$ cat src/rtl/pipe_hazard_ctrl.sv
// Pipeline hazard controller: operand forwarding select, load-use stall with a
// single bubble, and redirect flush, plus saturating stall/flush event counters.
module pipe_hazard_ctrl (
  input  logic        clk,
  input  logic        rst_n,
  input  logic [4:0]  drs,
  input  logic [4:0]  drt,
  input  logic        duse_rs,
  input  logic        duse_rt,
  input  logic [4:0]  ern,
  input  logic        ewreg,
  input  logic        em2reg,
  input  logic [4:0]  mrn,
  input  logic        mwreg,
  input  logic        mm2reg,
  input  logic        eredirect,
  output logic        wpcir,
  output logic        fd_clear,
  output logic        de_clear,
  output logic [1:0]  fwda,
  output logic [1:0]  fwdb,
  output logic [15:0] stall_cnt,
  output logic [15:0] flush_cnt
);

  typedef enum logic {StRun, StBubble} state_e;

  state_e      state_q, state_d;
  logic [15:0] stall_q, flush_q;
  logic        stall_inc, flush_inc;
  logic        load_use;

  // E-stage loads cannot forward yet; they fall through to the M-stage check.
  function automatic logic [1:0] fwd_sel(input logic [4:0] src);
    if (ewreg && (ern != 5'd0) && (ern == src) && !em2reg) begin
      return 2'b01;
    end else if (mwreg && (mrn != 5'd0) && (mrn == src)) begin
      return mm2reg ? 2'b11 : 2'b10;
    end else begin
      return 2'b00;
    end
  endfunction

  assign load_use = ewreg && em2reg && (ern != 5'd0) &&
                    ((duse_rs && (ern == drs)) || (duse_rt && (ern == drt)));

  always_comb begin
    wpcir     = 1'b1;
    fd_clear  = 1'b0;
    de_clear  = 1'b0;
    fwda      = fwd_sel(drs);
    fwdb      = fwd_sel(drt);
    state_d   = state_q;
    stall_inc = 1'b0;
    flush_inc = 1'b0;
    if (!rst_n) begin
      fd_clear = 1'b1;
      de_clear = 1'b1;
      fwda     = 2'b00;
      fwdb     = 2'b00;
      state_d  = StRun;
    end else if (eredirect) begin
      // Redirect wins over a coincident load-use; the stall would be squashed anyway.
      fd_clear  = 1'b1;
      de_clear  = 1'b1;
      state_d   = StRun;
      flush_inc = 1'b1;
    end else begin
      unique case (state_q)
        StRun: begin
          if (load_use) begin
            wpcir     = 1'b0;
            de_clear  = 1'b1;
            state_d   = StBubble;
            stall_inc = 1'b1;
          end
        end
        StBubble: begin
          // Load has moved to M and forwards from there; no second bubble.
          state_d = StRun;
        end
        default: state_d = StRun;
      endcase
    end
  end

  always_ff @(posedge clk) begin
    if (!rst_n) begin
      state_q <= StRun;
      stall_q <= 16'd0;
      flush_q <= 16'd0;
    end else begin
      state_q <= state_d;
      if (stall_inc && (stall_q != 16'hFFFF)) stall_q <= stall_q + 16'd1;
      if (flush_inc && (flush_q != 16'hFFFF)) flush_q <= flush_q + 16'd1;
    end
  end

  assign stall_cnt = stall_q;
  assign flush_cnt = flush_q;

endmodule

$ cat config.mk
export PLATFORM = ihp-sg13g2
export DESIGN_NAME = pipe_hazard_ctrl
export DESIGN_NICKNAME = d
export VERILOG_FILES = /design/src/rtl/pipe_hazard_ctrl.sv
export SDC_FILE = /design/constraint.sdc
export NUM_CORES = 1
export LEC_CHECK = 0
export ABC_AREA = 1
export BUFFER_PORTS_ARGS = -buffer_cell sg13g2_buf_2
export CORE_MARGIN = 20
export CORE_UTILIZATION = 45
export DETAILED_ROUTE_END_ITERATION = 16
export PLACE_DENSITY = 0.72
export SYNTH_ARGS = -nofsm -noshare
export SYNTH_HDL_FRONTEND = slang
export SYNTH_SLANG_ARGS = --single-unit
$ cat constraint.sdc
create_clock -name clk -period 1.95 [get_ports clk]
set_clock_uncertainty 0.2 [all_clocks]
set_input_delay 0.39 -clock clk [delete_from_list [all_inputs] [get_ports clk]]
set_output_delay 0.39 -clock clk [all_outputs]
set_load 0.01 [all_outputs]
==> flow_summary.yaml, run 1 <==
power_and_ir_drop:
  seq_power_share_pct: 67.1
  swShare_pct: 16.6
  p_comb_share_pct: 7.4
  p_sw_mw: 0.228
  ir_drop_v: 0.00253
  finalPower_mw: 1.37
  p_int_mw: 1.14
  power.density_mw_per_mm2: 274
  leakage_nw: 208
  p_clk_share_pct: 25.6
cts:
  cts_made_buffers: 9
  path_clk_slew_ps: 40
  cts_tree: "built"
  ctsHoldBuffers: 0
  h-tree-depth: 3
  cts.sinks: 33
  clockRootBuffer: "buf_4"
  worstSkewPairLatency_ps: 230
  clock_path_buffers: 2
timing:
  timing.hold.ws_ps: 112
  fin_crit_sh_pct: 94.3
  tightest_slew_ps: 195
  setup_viol: 0
  drv_fanout: 0
  finalMaxSlewViolations: 0
  fin_crit_ps: 1840
  fmax_mhz: 544
  relSlewSlack_pct: 92.2
  setup_tns_ps: 0
  final_hold_viol_count: 0
critical_path:
  end_kind: "primary output"
  cp.required_ps: 1360
  reg2reg_slack_ps: 120
  path_max_fanout: 3
  critical_path_class: "input pin to primary output"
  slowest_delay_ps: 160
  cpMostUsedCell: "buf_2"
  worstSetupStartpointType: "input pin"
  arrival_ps: 1250
  critical_path.cell_chain: "buf_2 -> or2_1 -> nor4_1 -> nor2b_1 -> inv_1 -> nor4_2 -> nand4_1 -> o21ai_1 -> buf_2"
  crit_path_top_delay_cell: "nand4_1"
global_route:
  grt_pass1_vias: 2020
  grt_pass1_wl_mm: 12.6
  antenna_found_initial: 0
  grt-ovfl-total: 0
  grt_max_degree: 9
  grtUsageTotal_pct: 6.51
synthesis:
  synth_top_cell_by_area: "dfrbpq_1"
  syn_inst: 279
  avgSynthCellArea_um2: 14.0
  synthDistinctLibCells: 28
  ys_seq_area_share_pct: 41.4
  synth_area_leaders: "dfrbpq_1 (41%), nand2_1 (6.9%), nor2_1 (6.0%)"
  ys_top_cells_by_count: "nand2_1 (37), dfrbpq_1 (33), nor2_1 (32)"
  syn_area_mm2: 0.00390
  synth_ff_type: "dfrbpq_1"
  yosysTopAreaCellShare_pct: 41.4
  synth_most_common_cell: "nand2_1"
  yosysWarnings: 1
  yosys_register_bits: 33
placed_design:
  port_buffers: 67
  placed_cell_area_mm2: 0.00474
  dp_hpwl_mm: 6.65
  gp_congestion: 0.508
die:
  initial_utilization_pct: 48.4
  ioPinCount: 68
  dieWidth_um: 133
  tap_cells: 0
  rows: 23
  die-area_mm2: 0.0177
  die_y_um: 133
  core_mm2: 0.00805
worst_hold_path:
  hp-class: "flip-flop to flip-flop"
detailed_routing:
  wl_metal3_mm: 3.11
  wl_metal4_um: 203
  drtIter0Drc: 82
  routedWlPerCell_um: 19.7
  detail_route.wirelength_mm: 8.16
  metal2_length_mm: 4.84
  vias: 2080
  via_per_inst: 5.02
  drc: 0
  dr.pass1.iters: 4
  antenna_left: 0
cells_and_area:
  antenna_cells: 0
  finalInstanceArea_mm2: 0.00500
  nNetsFinal: 438
  drive_above_1_share_pct: 22.2
  area_delta_synth_final_pct: 28.1
  finish.utilization_pct: 62.1
outcome:
  status: "finished clean"
job:
  maxCapViolCount: 0
logic make-up after synthesis:
group	Yosys count	synth area share (%)
flops	33	41.4
buf+inv	40	8.65
compound gates	29	7.12
other cells	1	0.186
xor+xnor	25	9.30
simple gates	151	33.3
metrics by stage:
step,worst slack [ps],cells
after global placement,-59.2,391
after detailed placement,-69.9,391
after global routing,-6.80,414
final,112,414
after CTS,61.6,408
after floorplan,175,311
registers in the layout, indices dropped and copies added, names as in the netlist:
| register | flops |
|---|---|
| flush_cnt | 16 |
| stall_cnt | 16 |
| state_q | 1 |
layout by cell type, fill, tap and decap left out:
cell type	n
nor4_2	2
nor2b_2	2
dfrbpq_1	32
nand3b_1	1
dfrbpq_2	1
inv_1	37
or2_1	1
nor3_1	13
a21oi_1	18
nor2b_1	17
buf_4	10
nor2_1	32
nor3_2	4
nor2_2	1
a21o_1	1
xnor2_1	13
nand3_1	23
buf_1	26
o21ai_1	7
a22oi_1	1
and2_1	2
a21oi_2	1
nor4_1	3
nand2b_1	7
nand4_1	6
a21o_2	1
tiehi	33
buf_2	70
nand2_1	37
xor2_1	12
path summary, 6_finish.rpt:
kind | from | end | cells after the start
max | mrn[1] | fwdb[0] | 9
max reg2reg | stall_cnt[2] | stall_cnt[3] | 12
min reg2reg | stall_cnt[4] | stall_cnt[4] | 2
min | stall_cnt[4] | stall_cnt[4] | 2
worst max-delay path: cells and delay by family:
| kind | cells | cell delay, ps |
|---|---|---|
| and+or+nand+nor | 5 | 480 |
| buffers and inverters | 3 | 250 |
| AOI/OAI and AO/OA | 1 | 140 |
cell type report:
cell class,instances,area [um^2]
fill,460,3060
tie,33,240
timing repair buffer,97,838
inverter,30,163
clock buffer,9,131
sequential,33,1620
clock inverter,7,38.1
multi-input combinational,205,1970
repair_timing:
item / in CTS / in global routing
cloned: 0 / 0
setup buffers: 1 / 6
pin swaps: 1 / 9
resized for setup: 0 / 7
setup endpoints to repair: 1 / 17
power groups by stage:
stage	logic, mW	clock network (mW)	registers, mW
floorplan	0.0584	0	0.931
global placement	0.0953	0	0.931
detailed placement	0.0971	0	0.931
CTS	0.0974	0.365	0.920
global route	0.112	0.395	0.919
finish	0.101	0.351	0.920
metal layers:
metal / track usage, % / up-vias / share of wire (%)
Metal4: 0.213 / 0 / 2.5
Metal1: - / 1161 / -
Metal2: 17.4 / 883 / 59
Metal5: 0 / - / 0
Metal3: 9.46 / 36 / 38
No activity file was read; power rests on OpenSTA's default activity.
==> inputs of run 2 (changes only) <==
--- a/config.mk
+++ b/config.mk
@@ -10,7 +10,7 @@
 export CORE_MARGIN = 20
 export CORE_UTILIZATION = 45
 export DETAILED_ROUTE_END_ITERATION = 16
-export PLACE_DENSITY = 0.72
+export PLACE_DENSITY = 0.69
 export SYNTH_ARGS = -nofsm -noshare
 export SYNTH_HDL_FRONTEND = slang
 export SYNTH_SLANG_ARGS = --single-unit
==> run 2 against run 1 <==
Effect of this change:
- largest power group unchanged
- first-iteration DRC count is 18% higher
- largest cell class unchanged
- non-clock buffer count up 4
- power grew 0.64%
==> flow_summary.yaml, run 2 (synthesis results as in run 1) <==
timing:
  relSlewSlack_pct: 92.3
  setup_tns_ps: 0
  fin_crit_ps: 1900
  fin_crit_sh_pct: 97.3
  finalMaxSlewViolations: 0
  fmax_mhz: 527
  tightest_slew_ps: 193
  drv_fanout: 0
  final_hold_viol_count: 0
  setup_viol: 0
critical_path:
  end_kind: "primary output"
  worstSetupStartpointType: "input pin"
  path_max_fanout: 3
  cp.required_ps: 1360
  arrival_ps: 1310
  critical_path_class: "input pin to primary output"
global_route:
  grt-ovfl-total: 0
  grt_pass1_vias: 2078
  grt_max_degree: 9
  antenna_found_initial: 0
  grtUsageTotal_pct: 6.52
  grt_pass1_wl_mm: 12.5
cells_and_area:
  nNetsFinal: 442
  drive_above_1_share_pct: 23.7
  multi_input_area_mm2: 0.00199
  filler_cell_count: 473
  mostFrequentLayoutCells: "buf_2 (69), inv_1 (36), nand2_1 (36)"
  stdcell_count: 418
  final_common_cell: "buf_2"
  antenna_cells: 0
  finalInstanceArea_mm2: 0.00509
  area_delta_synth_final_pct: 30.4
  regArea_mm2: 0.00162
power_and_ir_drop:
  power.density_mw_per_mm2: 271
  finalPower_mw: 1.38
  leakage_nw: 201
  ir_drop_v: 0.00327
detailed_routing:
  via_per_inst: 5.03
  drc: 0
  dr.pass1.iters: 4
  detail_route.wirelength_mm: 8.34
  vias: 2102
  antenna_left: 0
  drtIter0Drc: 97
  routedWlPerCell_um: 19.9
placed_design:
  dpl.cell_count: 393
  gp_congestion: 0.492
  port_buffers: 67
  placed_cell_area_mm2: 0.00479
  dp_hpwl_mm: 6.63
job:
  maxCapViolCount: 0
die:
  ioPinCount: 68
  tap_cells: 0
  core_mm2: 0.00805
  dieWidth_um: 133
  die-area_mm2: 0.0177
  die_y_um: 133
  rows: 23
  initial_utilization_pct: 48.4
cts:
  clock_path_buffers: 2
  cts.sinks: 33
  cts_made_buffers: 9
  clockRootBuffer: "buf_4"
  h-tree-depth: 3
  worstSkewPairLatency_ps: 230
  cts_tree: "built"
  path_clk_slew_ps: 40
worst_hold_path:
  hp-class: "flip-flop to flip-flop"
outcome:
  status: "finished clean"
run 2: layer usage:
| metal | vias up | track usage, % | share of wire [%] | routed length (um) |
|---|---|---|---|---|
| Metal1 | 1164 | - | - | - |
| Metal2 | 896 | 18.3 | 59 | 4930 |
| Metal3 | 42 | 8.60 | 37 | 3070 |
| Metal4 | 0 | 0.533 | 4.0 | 333 |
| Metal5 | - | 0 | 0 | 0 |
run 2: critical path, stage by stage:
cell	delay [ps]
buf_2	80
xor2_1	110
nor3_2	100
nand4_1	200
buf_1	120
nor2_1	80
nand2_1	70
o21ai_1	50
buf_2	120
run 2: path summary, 6_finish.rpt:
check / slack (ps) / to / cells after the start / startpoint
worst max-delay path: 50 / fwdb[0] / 9 / ern[2]
worst min-delay path: 100 / stall_cnt[4] / 2 / stall_cnt[4]
worst max register to register: 130 / stall_cnt[3] / 12 / stall_cnt[2]
worst min register to register: 100 / stall_cnt[4] / 2 / stall_cnt[4]
run 2: layout make-up:
cell class / count / area share [%]
Multi-Input combinational cell: 205 / 39.1
Sequential cell: 33 / 31.9
Timing Repair Buffer: 101 / 17.8
Tie cell: 33 / 4.71
Inverter: 30 / 3.25
Clock buffer: 9 / 2.57
Clock inverter: 7 / 0.749
run 2: per-stage QoR:
stage / worst slack (ps) / utilization (%) / hold WS, ps
detailed placement: -125 / 59.5 / 93.3
finish: 53.3 / 63.1 / 103
global placement: -62.3 / 59.5 / 90.6
global route: -12.0 / 63.1 / 124
floorplan: 175 / - / 96.8
CTS: 49.3 / 61.7 / 105
run 2: power breakdown:
| part | switching (mW) | internal, mW |
|---|---|---|
| Combinational | 0.0572 | 0.0494 |
| Sequential | 0.00217 | 0.918 |
| Clock | 0.174 | 0.180 |
run 2: repair_timing:
item                       in CTS  in global routing
setup endpoints to repair       1                 21
setup buffers                   1                  8
pin swaps                       1                 12
hold endpoints to repair        0                  0
resized for setup               0                 13
hold buffers                    0                  0
==> inputs of run 3 (changes only) <==
--- a/config.mk
+++ b/config.mk
@@ -7,6 +7,7 @@
 export LEC_CHECK = 0
 export ABC_AREA = 1
 export BUFFER_PORTS_ARGS = -buffer_cell sg13g2_buf_2
+export CORE_ASPECT_RATIO = 0.7
 export CORE_MARGIN = 20
 export CORE_UTILIZATION = 45
 export DETAILED_ROUTE_END_ITERATION = 16
==> run 3 against run 2 <==
Effect of this change:
- wire length grew 0.86%
- setup slack gained 23 ps
- combinational power is essentially flat
- flip-flop and latch count is the same
- sequential share of layout area grew 0.32 points
- sequential power is essentially flat
- largest power group unchanged
==> flow_summary.yaml, run 3 (synthesis results as in run 1) <==
critical_path:
  end_kind: "primary output"
  slowest_delay_ps: 190
  crit_path_top_delay_cell: "nand3_1"
  worstSetupStartpointType: "input pin"
  critical_path.cell_chain: "buf_2 -> xnor2_1 -> nand3_1 -> nor4_2 -> nand2_1 -> o21ai_1 -> nand3_1 -> buf_2"
  startpoint: "drs[3]"
  arrival_ps: 1280
  rr_startpoint: "stall_cnt[2]"
  cp.required_ps: 1360
  critical_path_class: "input pin to primary output"
  path_max_fanout: 4
cts:
  clockRootBuffer: "buf_4"
  ctsHoldBuffers: 0
  h-tree-depth: 3
  path_clk_slew_ps: 40
  worstSkewPairLatency_ps: 220
  clock_path_buffers: 2
  cts_made_buffers: 9
  cts.sinks: 33
  cts_tree: "built"
die:
  ioPinCount: 68
  die_y_um: 118
  initial_utilization_pct: 49.0
  tap_cells: 0
  rows: 19
  die-area_mm2: 0.0178
  core_mm2: 0.00796
  dieWidth_um: 151
detailed_routing:
  wl_metal4_um: 69
  wl_metal3_mm: 3.68
  antenna_left: 0
  via_per_inst: 5.10
  detail_route.wirelength_mm: 8.41
  dr.pass1.iters: 4
  routedWlPerCell_um: 20.5
  metal2_length_mm: 4.66
  drtIter0Drc: 85
  drc: 0
  vias: 2091
global_route:
  antenna_found_initial: 0
  grt-ovfl-total: 0
  grt_max_degree: 9
  grtUsageTotal_pct: 6.49
  grt_pass1_wl_mm: 13.0
  grt_pass1_vias: 2141
placed_design:
  gp_congestion: 0.510
  dpl.cell_count: 390
  port_buffers: 67
  pre_cts_slack_ps: -98.3
  dp_hpwl_mm: 6.90
cells_and_area:
  nNetsFinal: 434
  filler_cell_count: 468
  antenna_cells: 0
  multi_input_area_mm2: 0.00196
  regArea_mm2: 0.00162
  stdcell_count: 410
  final_common_cell: "buf_2"
  area_delta_synth_final_pct: 28.8
  drive_above_1_share_pct: 22.0
  mostFrequentLayoutCells: "buf_2 (65), inv_1 (37), nand2_1 (36)"
power_and_ir_drop:
  power.density_mw_per_mm2: 274
  leakage_nw: 198
  p_comb_share_pct: 7.9
  p_sw_mw: 0.224
  ir_drop_v: 0.00317
  p_clk_share_pct: 25.1
  swShare_pct: 16.3
  p_int_mw: 1.15
  seq_power_share_pct: 67.0
timing:
  drv_fanout: 0
  final_hold_viol_count: 0
  finalMaxSlewViolations: 0
  relSlewSlack_pct: 91.1
  fin_ws_ps: 76.0
  grt_setup_unrepaired: "yes"
  fmax_mhz: 534
  fin_crit_ps: 1870
  setup_viol: 0
  tightest_slew_ps: 224
  fin_crit_sh_pct: 96.1
job:
  maxCapViolCount: 0
worst_hold_path:
  hp-class: "flip-flop to flip-flop"
  hold_start: "stall_cnt[4]"
outcome:
  status: "finished clean"
## run 3: metrics by stage
step / cell area, um^2 / total power [mW] / hold slack (ps) / setup TNS, ps / utilization [%]
after floorplan: 4130 / 0.990 / 96.8 / 0 / -
after global placement: 4730 / 1.03 / 98.8 / -51.6 / 59.4
after detailed placement: 4730 / 1.03 / 97.9 / -506 / 59.4
after CTS: 4900 / 1.37 / 109 / 0 / 61.5
after global routing: 5020 / 1.43 / 121 / -19.7 / 63.1
final: 5020 / 1.37 / 106 / 0 / 63.1
## run 3: final timing paths
check	end	slack (ps)	cells past startpoint
worst max-delay path	wpcir	80	8
worst min-delay path	stall_cnt[4]	110	2
worst max register to register	stall_cnt[14]	140	9
worst min register to register	stall_cnt[4]	110	2
## run 3: worst max-delay path: cells and delay by family
kind / cells / cell delay (ps)
XOR/XNOR: 1 / 90
AND/OR/NAND/NOR: 4 / 530
buffers and inverters: 2 / 220
AO/OA/AOI/OAI: 1 / 60
## run 3: layout make-up
cell class | count | area share [%]
clock inverters | 7 | 0.758
multi-input cells | 205 | 39.0
inverters | 30 | 3.25
repair buffers | 93 | 17.4
flip-flops and latches | 33 | 32.2
clock buffers | 9 | 2.60
tie cells | 33 | 4.77
## run 3: power groups by stage
stage / combinational (mW) / sequential [mW] / clock (mW)
floorplan: 0.0584 / 0.931 / 0
global placement: 0.0971 / 0.931 / 0
detailed placement: 0.0984 / 0.931 / 0
CTS: 0.0990 / 0.920 / 0.356
global route: 0.120 / 0.919 / 0.386
finish: 0.109 / 0.920 / 0.345
## run 3: routing by layer
| metal | part of all wire [%] | track usage (%) |
|---|---|---|
| Metal5 | 0 | 0 |
| Metal3 | 44 | 10.6 |
| Metal4 | 0.82 | 0 |
| Metal2 | 55 | 16.1 |
## run 3: repair_timing
action	CTS	global route
resized for setup	0	11
endpoints found under the setup margin	0	12
setup buffers	0	4
